## src/rtl/timer_entry_loader.sv

```systemverilog
// MM:SS entry controller: collects keypad digits, loads them into the BCD
// down-counter chain, paces the count enable and halts the countdown at 00:00.
module timer_entry_loader #(
  parameter int unsigned TICK_DIV = 50_000_000
) (
  input  logic       clock,
  input  logic       clearn,
  input  logic       key_valid,
  input  logic [3:0] key_code,
  input  logic       start,
  input  logic       stop,
  input  logic       zero,
  output logic [3:0] d_min_tens,
  output logic [3:0] d_min_ones,
  output logic [3:0] d_sec_tens,
  output logic [3:0] d_sec_ones,
  output logic       loadn,
  output logic       en,
  output logic       running,
  output logic       done,
  output logic       err
);

  localparam int unsigned TW = (TICK_DIV > 1) ? $clog2(TICK_DIV) : 1;
  localparam logic [TW-1:0] TICK_LAST = TW'(TICK_DIV - 1);

  typedef enum logic [2:0] {
    S_IDLE,
    S_LOAD,
    S_RUN,
    S_PAUSE,
    S_DONE
  } state_t;

  state_t        r_state;
  state_t        w_next;
  logic [3:0]    r_mt, r_mo, r_st, r_so;
  logic [2:0]    r_nkeys;
  logic [TW-1:0] r_tick;
  logic          r_running, r_done, r_err;

  logic w_shift, w_clear, w_reject, w_all_zero, w_key_ok, w_tick_last;

  assign w_all_zero  = (r_mt == 4'd0) && (r_mo == 4'd0) && (r_st == 4'd0) && (r_so == 4'd0);
  assign w_key_ok    = key_valid && (key_code <= 4'd9) && (r_nkeys < 3'd4);
  assign w_tick_last = (r_tick == TICK_LAST);

  // Priority stop > zero > start > key_valid; in IDLE a stop masks start/key.
  always_comb begin
    w_next   = r_state;
    w_shift  = 1'b0;
    w_clear  = 1'b0;
    w_reject = 1'b0;
    case (r_state)
      S_IDLE: begin
        if (stop) begin
          w_next = S_IDLE;
        end else if (start) begin
          if (!w_all_zero) begin
            if (r_st > 4'd5) begin
              w_reject = 1'b1;
              w_clear  = 1'b1;
            end else begin
              w_next = S_LOAD;
            end
          end
        end else if (w_key_ok) begin
          w_shift = 1'b1;
        end
      end
      S_LOAD: w_next = S_RUN;
      S_RUN: begin
        if (stop) begin
          w_next = S_PAUSE;
        end else if (zero) begin
          w_next = S_DONE;
        end
      end
      S_PAUSE: begin
        if (stop) begin
          w_next  = S_IDLE;
          w_clear = 1'b1;
        end else if (start) begin
          w_next = S_RUN;
        end
      end
      S_DONE: begin
        if (start || stop || key_valid) begin
          w_next  = S_IDLE;
          w_clear = 1'b1;
        end
      end
      default: w_next = S_IDLE;
    endcase
  end

  always_ff @(posedge clock) begin
    if (!clearn) begin
      r_state   <= S_IDLE;
      r_running <= 1'b0;
      r_done    <= 1'b0;
      r_err     <= 1'b0;
    end else begin
      r_state   <= w_next;
      r_running <= (w_next == S_RUN);
      r_done    <= (w_next == S_DONE);
      r_err     <= w_reject;
    end
  end

  always_ff @(posedge clock) begin
    if (!clearn || w_clear) begin
      r_mt    <= '0;
      r_mo    <= '0;
      r_st    <= '0;
      r_so    <= '0;
      r_nkeys <= '0;
    end else if (w_shift) begin
      r_mt    <= r_mo;
      r_mo    <= r_st;
      r_st    <= r_so;
      r_so    <= key_code;
      r_nkeys <= r_nkeys + 3'd1;
    end
  end

  // Tick holds while stopping so a resumed run finishes the partial period.
  always_ff @(posedge clock) begin
    if (!clearn || (r_state == S_LOAD)) begin
      r_tick <= '0;
    end else if ((r_state == S_RUN) && !stop && !zero) begin
      r_tick <= w_tick_last ? '0 : r_tick + TW'(1);
    end
  end

  assign d_min_tens = r_mt;
  assign d_min_ones = r_mo;
  assign d_sec_tens = r_st;
  assign d_sec_ones = r_so;
  assign loadn      = (r_state != S_LOAD);
  assign en         = (r_state == S_RUN) && w_tick_last && !zero && !stop;
  assign running    = r_running;
  assign done       = r_done;
  assign err        = r_err;

endmodule

```

## config.mk

```make
export PLATFORM = ihp-sg13g2
export DESIGN_NAME = timer_entry_loader
export DESIGN_NICKNAME = d
export VERILOG_FILES = /design/src/rtl/timer_entry_loader.sv
export SDC_FILE = /design/constraint.sdc
export NUM_CORES = 1
export LEC_CHECK = 0
export BUFFER_PORTS_ARGS = -buffer_cell sg13g2_buf_1
export CORE_MARGIN = 20
export CORE_UTILIZATION = 40
export DETAILED_ROUTE_END_ITERATION = 10
export HOLD_SLACK_MARGIN = 0.1
export MAX_ROUTING_LAYER = Metal4
export PLACE_DENSITY = 0.69
export SLEW_MARGIN = 15
export SYNTH_ARGS = -nofsm -noshare
export SYNTH_HDL_FRONTEND = slang
export SYNTH_SLANG_ARGS = --single-unit
```

## constraint.sdc

```tcl
create_clock -name clock -period 1.7 [get_ports clock]
set_clock_uncertainty 0.1 [all_clocks]
set_input_delay 0.255 -clock clock [delete_from_list [all_inputs] [get_ports clock]]
set_output_delay 0.255 -clock clock [all_outputs]
set_load 0.005 [all_outputs]
```

==> results.cfg, run 1 <==
[status]
outcome = completed

[die]
placementRows = 28
initial_core_util_pct = 41.7
dieHeight_um = 150
die_w_um = 150
die-area_mm2 = 0.0225
pin_count = 31
coreArea_mm2 = 0.0116
nWellTaps = 0

[finish]
antenna_cells = 0
final_cell_count_no_fill = 394
final_net_count = 400
final_cell_mix = dfrbpq_1 (50), tiehi (50), buf_1 (47), nand2_1 (41), nor2_1 (33)
multi_input_area_mm2 = 0.00213
ff_latch_area_mm2 = 0.00245
final_core_util_pct = 48.1
syn_to_final_growth_pct = 15.3
drive_above_1_share_pct = 3.81
fill_cells = 694

[power_and_ir_drop]
p_seq_share_pct = 75.0
p_int_w = 0.00182
combPwrFrac_pct = 3.3
p_switching_w = 0.000306
clockPowerShare_pct = 21.7
peakVddDrop_v = 0.00342
power.density_mw_per_mm2 = 382
p_leak_nw = 391
p_sw_share_pct = 14.4

[place]
gp_congestion = 0.625
place_hpwl_mm = 6.36
dp.cells = 375
place_ws_ps = 212
io_buffer_count = 30

[synth]
yosysSeqAreaShare_pct = 50.7
synth_comb_area_leader = simple AND/OR/NAND/NOR gates
synthMuxAreaShare_pct = 0
synth-xor-area-share_pct = 7.52
netlist_instances = 294
yosys.area.top_type = dfrbpq_1
yosys_warnings = 1
ys_ff_latch = 50
synth_cell_type_count = 29
syn_area_mm2 = 0.00483
synth_compound_area_share_pct = 6.84
synth-simple-area-share_pct = 29.8
ys_top_cells_by_area = dfrbpq_1 (51%), nand2_1 (6.2%), xor2_1 (5.1%), nor2_1 (5.0%), a21oi_1 (4.3%)
yosysTopAreaCellShare_pct = 50.7
avgSynthCellArea_um2 = 16.4

[sta]
max_freq_mhz = 636
finalHoldViolations = 0
drv_fanout = 0
finalCritPeriodShare_pct = 92.5
rsz0062_at_grt = no
max_slew_margin_pct = 85.7
fin_ws_ps = 127
setup_tns_ps = 0
tightest_slew_ps = 358
setup-violations-final = 0
final-max-slew-violation-count = 0
period_minus_slack_ps = 1570

[routing]
vias_per_cell = 5.40
avgRoutedWirePerCell_um = 20.4
ant_nets = 0
vias = 2129
drtIter0Drc = 60
firstDrtPassIters = 4
top_layer = Metal4
route.metal4.wl_um = 84
routed-wl-metal3_mm = 3.47
metal2Wirelength_mm = 4.50
totalWireLength_mm = 8.05
drcViolationCount = 0

[clocking]
htreeDepth = 3
insertion_delay_ps = 230
cts_tree = done
cts_root_buf = buf_4
cts.sinks = 50
clk_pin_slew_ps = 50
cts_buffer_depth = 2
cts_made_buffers = 9

[hold_path]
worstHoldPathCells = 3
worstHoldPathType = in -> reg

[critical_path]
arrival_ps = 1220
regToRegSetupSlack_ps = 290
regToRegStartpoint = r_tick[8]
end_kind = output pin
cp_max_fo = 7
crit_type = reg -> out
required_ps = 1340
rr_endpoint = r_tick[17]
crit_start = r_tick[2]
rr_worst_depth = 6
endpoint = en
crit_path_start_kind = flip-flop

[grt]
grt_usage_pct = 7.03
overflow = 0
grt_max_degree = 9
grt_pass1_vias = 2173
antenna_found_initial = 0
grt_pass1_wl_mm = 12.8

[flow_run]
drv_cap = 0
[state kept, by name, summed over array words and instances, names as in the netlist]
| name | flops |
|---|---|
| err | 1 |
| d_sec_tens | 4 |
| r_tick | 26 |
| d_min_ones | 4 |
| r_nkeys | 3 |
| running | 1 |
| r_state | 3 |
| d_sec_ones | 4 |
| d_min_tens | 4 |
[power by group through the flow]
stage	clock, W	combinational, W	sequential [W]
2_1_floorplan	0	0.0000473	0.00162
3_3_place_gp	0	0.0000626	0.00162
3_5_place_dp	0	0.0000634	0.00162
4_1_cts	0.000484	0.0000676	0.00159
5_1_grt	0.000520	0.0000794	0.00159
6_report	0.000462	0.0000702	0.00160
[critical path: stages (launching register included)]
cell and delay (ps):
dfrbpq_1 220, and3_2 200, and3_1 160, nand4_1 160, nor3_1 140, buf_1 100
[repair_timing]
item | 4_1_cts | 5_1_grt
hold endpoints to repair | 3 | 1
gates resized for setup | 0 | 1
endpoints found under the setup margin | 0 | 1
hold buffers | 3 | 1
setup buffers | 0 | 0
[metrics by stage]
step                power [W]  area (um^2)  hold slack [ps]
CTS                   0.00215         5550              104
floorplan             0.00166         5180              167
global placement      0.00168         5340              189
global route          0.00219         5570              113
finish                0.00213         5570              119
detailed placement    0.00168         5340              192
[kinds of logic (layout without fill, tap and decap cells)]
family                    Yosys count  in the layout
and+or+nand+nor                   160            160
AOI/OAI and AO/OA                  34             34
xor gates and xnor gates           25             25
other                               1             50
DFF                                50             50
buffers and inverters              24             75
[routing by layer]
metal | global-route usage (%) | vias up
Metal1 | - | 1186
Metal2 | 12.8 | 921
Metal3 | 8.03 | 22
Metal4 | 0 | 0
Metal5 | - | -
[cell usage after synthesis]
cell type,count
inv_1,8
nor4_1,6
nor2_1,33
buf_8,2
nand3_1,14
dfrbpq_1,50
and2_1,14
nand2b_1,6
nor4_2,1
buf_1,3
a21oi_1,23
nor2b_2,2
nor2b_1,4
o21ai_1,4
nand2_1,41
tiehi,1
nor3_1,12
nand4_1,14
a221oi_1,1
a21o_1,3
a22oi_1,3
and4_1,8
xor2_1,17
and3_1,3
buf_4,5
nor3_2,1
xnor2_1,8
nand3b_1,1
buf_2,6
[worst min-delay path by stage]
stage / from / end / slack [ps]
4_1_cts: key_code[2] / d_sec_ones[2] / 100
2_1_floorplan: r_nkeys[2] / r_nkeys[2] / 170
5_1_grt: clearn / r_state[2] / 110
3_3_place_gp: r_nkeys[2] / r_nkeys[2] / 190
6_report: clearn / r_state[2] / 120
3_5_place_dp: r_nkeys[2] / r_nkeys[2] / 190
[area by class of cell]
cell class	instances	share of cell area (%)
multi-input cells	219	38.3
clock inverters	6	0.587
tie cells	50	6.52
clock buffers	9	2.35
inverters	8	0.782
repair buffers	52	7.46
flip-flops and latches	50	44.0
(Power assumes the default switching activity.)
==> inputs of run 2 (changes only) <==
--- a/config.mk
+++ b/config.mk
@@ -12,6 +12,7 @@
 export HOLD_SLACK_MARGIN = 0.1
 export MAX_ROUTING_LAYER = Metal4
 export PLACE_DENSITY = 0.69
+export RECOVER_POWER = 50
 export SLEW_MARGIN = 15
 export SYNTH_ARGS = -nofsm -noshare
 export SYNTH_HDL_FRONTEND = slang
==> run 2 against run 1 <==
Die area did not move. Highest routed layer unchanged. Sequential share of layout area rose by 0.057 points. First-iteration DRC count rose by 5.0%. Cell area fell by 0.13%. Worst hold slack improved by 1.2 ps. Utilization fell by 0.063 points. Clock power barely moved. Combinational power barely moved.
==> results.cfg, run 2 (synthesis results as in run 1) <==
[status]
outcome = completed

[finish]
final_area_mm2 = 0.00556
regMostFlops = r_tick
drive_above_1_share_pct = 3.55
final_core_util_pct = 48.0
fill_cells = 695
antenna_cells = 0
final_cell_mix = dfrbpq_1 (50), tiehi (50), buf_1 (47), nand2_1 (41), nor2_1 (33)
syn_to_final_growth_pct = 15.1
largest_reg_flops = 26
final_net_count = 400

[grt]
antenna_found_initial = 0
grt_usage_pct = 7.03
grt_pass1_wl_mm = 12.8
overflow = 0
grt_pass1_vias = 2173
grt_max_degree = 9

[die]
initial_core_util_pct = 41.7
pin_count = 31
die_w_um = 150
die-area_mm2 = 0.0225
placementRows = 28
dieHeight_um = 150
nWellTaps = 0
coreArea_mm2 = 0.0116

[sta]
max_freq_mhz = 636
max_slew_margin_pct = 85.2
drv_fanout = 0
final-max-slew-violation-count = 0
tightest_slew_ps = 370
whs_ps = 121
period_minus_slack_ps = 1570
finalHoldViolations = 0
rsz0062_at_grt = no
fin_ws_ps = 128
finalCritPeriodShare_pct = 92.5
setup_tns_ps = 0
setup-violations-final = 0

[routing]
vias_per_cell = 5.43
ant_nets = 0
avgRoutedWirePerCell_um = 20.5
drcViolationCount = 0
drtIter0Drc = 63
totalWireLength_mm = 8.06
firstDrtPassIters = 4
vias = 2140

[clocking]
cts_made_buffers = 9
cts_setup_buffers = 0
cts_tree = done
cts.sinks = 50
cts_buffer_depth = 2
clk_pin_slew_ps = 50
cts_root_buf = buf_4
htreeDepth = 3
insertion_delay_ps = 230

[power_and_ir_drop]
p_leak_nw = 392
power.density_mw_per_mm2 = 383
peakVddDrop_v = 0.00342

[place]
io_buffer_count = 30
place_ws_ps = 212
place_area_mm2 = 0.00534
place_hpwl_mm = 6.36
gp_congestion = 0.625

[critical_path]
required_ps = 1340
cp_top_family = simple AND/OR/NAND/NOR gates
cp_slowest_stage_delay_ps = 220
cp_max_fo = 7
crit_type = reg -> out
crit_chain = and3_2 -> and3_1 -> nand4_1 -> nor3_1 -> buf_1
arrival_ps = 1220
cp_num_buf_inv = 1
end_kind = output pin
crit_path_start_kind = flip-flop
cp_slowest_cell = dfrbpq_1
rr_worst_depth = 6
cp.depth = 5

[hold_path]
worstHoldPathType = in -> reg
worstHoldPathCells = 3

[flow_run]
drv_cap = 0
run 2: cell count changes in the layout (fill, tap and decap cells not counted):
cell,change
nor3_1,+1
nor3_2,-1
run 2: through the flow:
| step | std cells | total power (W) |
|---|---|---|
| final | 394 | 0.00213 |
| after detailed placement | 375 | 0.00168 |
| after CTS | 393 | 0.00215 |
| after global placement | 375 | 0.00168 |
| after global routing | 394 | 0.00219 |
| after floorplan | 343 | 0.00166 |
run 2: power breakdown:
part	internal [W]	switching (W)
combinational	0.0000231	0.0000469
clock	0.000206	0.000256
sequential	0.00159	0.00000340
run 2: worst reg2reg max path, stage delays in order, from the launching register on:
cell,delay (ps)
dfrbpq_1,240
nor3_1,180
and3_1,240
buf_1,180
and2_1,150
nand4_1,140
a21oi_1,100
run 2: repair_timing:
item                                    4_1_cts  5_1_grt
endpoints found under the setup margin        0        1
gates resized for setup                       0        1
hold buffers                                  3        1
endpoints found under the hold margin         3        1
run 2: layout make-up:
class                   count  area (um^2)  share of cell area [%]
flip-flops and latches     50         2450                    44.1
inverters                   8         43.5                   0.783
clock buffers               9          131                    2.35
clock inverters             6         32.7                   0.587
multi-input cells         219         2120                    38.2
repair buffers             52          415                    7.47
tie cells                  50          363                    6.53
run 2: routing by layer:
metal	up-vias	routed length (um)	global-route usage, %
Metal1	1185	-	-
Metal2	925	4470	12.8
Metal5	-	0	-
Metal4	0	118	0
Metal3	30	3470	8.03
run 2: path summary, 6_finish.rpt:
kind | from | endpoint | slack [ps]
setup / recovery | r_tick[2] | en | 130
hold reg to reg | r_nkeys[2] | r_nkeys[2] | 200
hold / removal | clearn | r_state[2] | 120
setup reg to reg | r_state[0] | r_tick[25] | 240
==> inputs of run 3 (changes only) <==
--- a/config.mk
+++ b/config.mk
@@ -9,6 +9,7 @@
 export CORE_MARGIN = 20
 export CORE_UTILIZATION = 40
 export DETAILED_ROUTE_END_ITERATION = 10
+export GPL_TIMING_DRIVEN = 0
 export HOLD_SLACK_MARGIN = 0.1
 export MAX_ROUTING_LAYER = Metal4
 export PLACE_DENSITY = 0.69
==> constraint.sdc (replaced) <==
create_clock -name clock -period 1.59 [get_ports clock]
set_clock_uncertainty 0.1 [all_clocks]
set_input_delay 0.2385 -clock clock [delete_from_list [all_inputs] [get_ports clock]]
set_output_delay 0.2385 -clock clock [all_outputs]
set_load 0.005 [all_outputs]
==> run 3 against run 2 <==
Total power increased by 8.4%. First-iteration DRC count increased by 43%. Utilization increased by 3.0 points. Sequential power increased by 7%. Via count increased by 5.1%. Setup slack got worse by 57 ps. Sequential share of layout area decreased by 2.4 points. Critical path depth unchanged. Clock power increased by 9.7%. Largest cell class unchanged. Largest power group unchanged.
==> results.cfg, run 3 (synthesis results as in run 1) <==
[status]
outcome = completed

[sta]
rsz0062_at_grt = yes
drv_fanout = 0
final-max-slew-violation-count = 0
tightest_slew_ps = 214
fin_ws_ps = 70.9
setup-violations-final = 0
max_slew_margin_pct = 91.5
max_freq_mhz = 658
setup_tns_ps = 0
finalCritPeriodShare_pct = 95.5
period_minus_slack_ps = 1520
finalHoldViolations = 0

[hold_path]
worstHoldPathCells = 3
worstHoldPathType = in -> reg

[die]
dieHeight_um = 150
coreArea_mm2 = 0.0116
pin_count = 31
die-area_mm2 = 0.0225
placementRows = 28
nWellTaps = 0
initial_core_util_pct = 41.7
die_w_um = 150

[place]
place_ws_ps = -231
io_buffer_count = 30
dp.cells = 387
place_hpwl_mm = 6.42
gp_congestion = 0.620

[critical_path]
required_ps = 1250
end_kind = output pin
cp_slowest_cell = dfrbpq_2
crit_type = reg -> out
crit_start = r_tick[5]
regToRegSetupSlack_ps = 80
crit_chain = and4_1 -> and3_1 -> nand4_1 -> nor3_2 -> buf_2
cp_slowest_stage_delay_ps = 220
arrival_ps = 1180
rr_endpoint = r_nkeys[1]
rr_worst_depth = 9
crit_path_start_kind = flip-flop
endpoint = en
regToRegStartpoint = r_state[2]
cp_max_fo = 5

[grt]
overflow = 0
grt_max_degree = 9
grt_pass1_wl_mm = 13.2
grt_pass1_vias = 2250
grt_usage_pct = 7.17
antenna_found_initial = 0

[finish]
antenna_cells = 0
regMostFlops = r_tick
largest_reg_flops = 26
final_cell_mix = tiehi (50), buf_1 (44), dfrbpq_1 (44), nand2_1 (41), nor2_1 (32)
final_common_cell = tiehi
syn_to_final_growth_pct = 22.4
final_cell_count_no_fill = 417
final_net_count = 423
fill_cells = 694
final_core_util_pct = 51.0
drive_above_1_share_pct = 11.8

[power_and_ir_drop]
peakVddDrop_v = 0.00293
power.density_mw_per_mm2 = 390
p_leak_nw = 374
fin_total_pwr_w = 0.00231

[routing]
avgRoutedWirePerCell_um = 20.3
drtIter0Drc = 90
vias = 2250
totalWireLength_mm = 8.46
vias_per_cell = 5.40
firstDrtPassIters = 6
drcViolationCount = 0
ant_nets = 0

[clocking]
insertion_delay_ps = 230
cts_buffer_depth = 2
htreeDepth = 3
clk_pin_slew_ps = 50
cts_made_buffers = 9
cts_tree = done
cts.sinks = 50
cts_root_buf = buf_4

[flow_run]
drv_cap = 0
run 3: cell types whose count changed in the layout (fill, tap and decap cells not counted), moves of 3 or more:
cell	change
buf_1	-3
buf_2	+13
buf_4	+10
buf_8	+3
dfrbpq_1	-6
dfrbpq_2	+6
run 3: power by group:
group | switching, W | internal (W)
Combinational | 0.0000564 | 0.0000368
Clock | 0.000286 | 0.000220
Sequential | 0.00000373 | 0.00170
run 3: final cells by class:
class / count / area (um^2) / area share (%)
plain buffers: 16 / 212 / 3.59
flip-flops and latches: 50 / 2460 / 41.6
repair buffers: 59 / 515 / 8.72
multi-input cells: 219 / 2150 / 36.4
inverters: 8 / 43.5 / 0.737
clock inverters: 6 / 32.7 / 0.552
tie cells: 50 / 363 / 6.14
clock buffers: 9 / 131 / 2.21
run 3: worst max-delay path: cells and delay by family (launching register included):
family | cells | cell delay, ps
flops | 1 | 220
simple gates | 4 | 630
buf+inv | 1 | 110
run 3: layer usage:
layer	global-route usage [%]	routed length (um)
Metal5	-	0
Metal4	0	226
Metal3	8.62	3800
Metal2	12.5	4440
run 3: how the worst min path moves through the flow:
stage             startpoint       endpoint
6_report              clearn     r_state[2]
4_1_cts               clearn     r_state[2]
2_1_floorplan     r_nkeys[2]     r_nkeys[2]
3_5_place_dp      r_tick[25]     r_tick[25]
5_1_grt               clearn     r_state[2]
3_3_place_gp   d_min_tens[0]  d_min_tens[0]
run 3: timing repair:
item,in CTS,in global routing
endpoints found under the setup margin,28,34
hold buffers,4,0
setup buffers,2,9
hold endpoints to repair,4,0
pin swaps,0,7
cloned,0,0
gates resized for setup,8,19
run 3: per-stage QoR:
stage / hold WS, ps / instance area [um^2]
global placement: 195 / 5400
floorplan: 167 / 5180
CTS: 110 / 5760
finish: 135 / 5910
detailed placement: 203 / 5500
global route: 120 / 5910
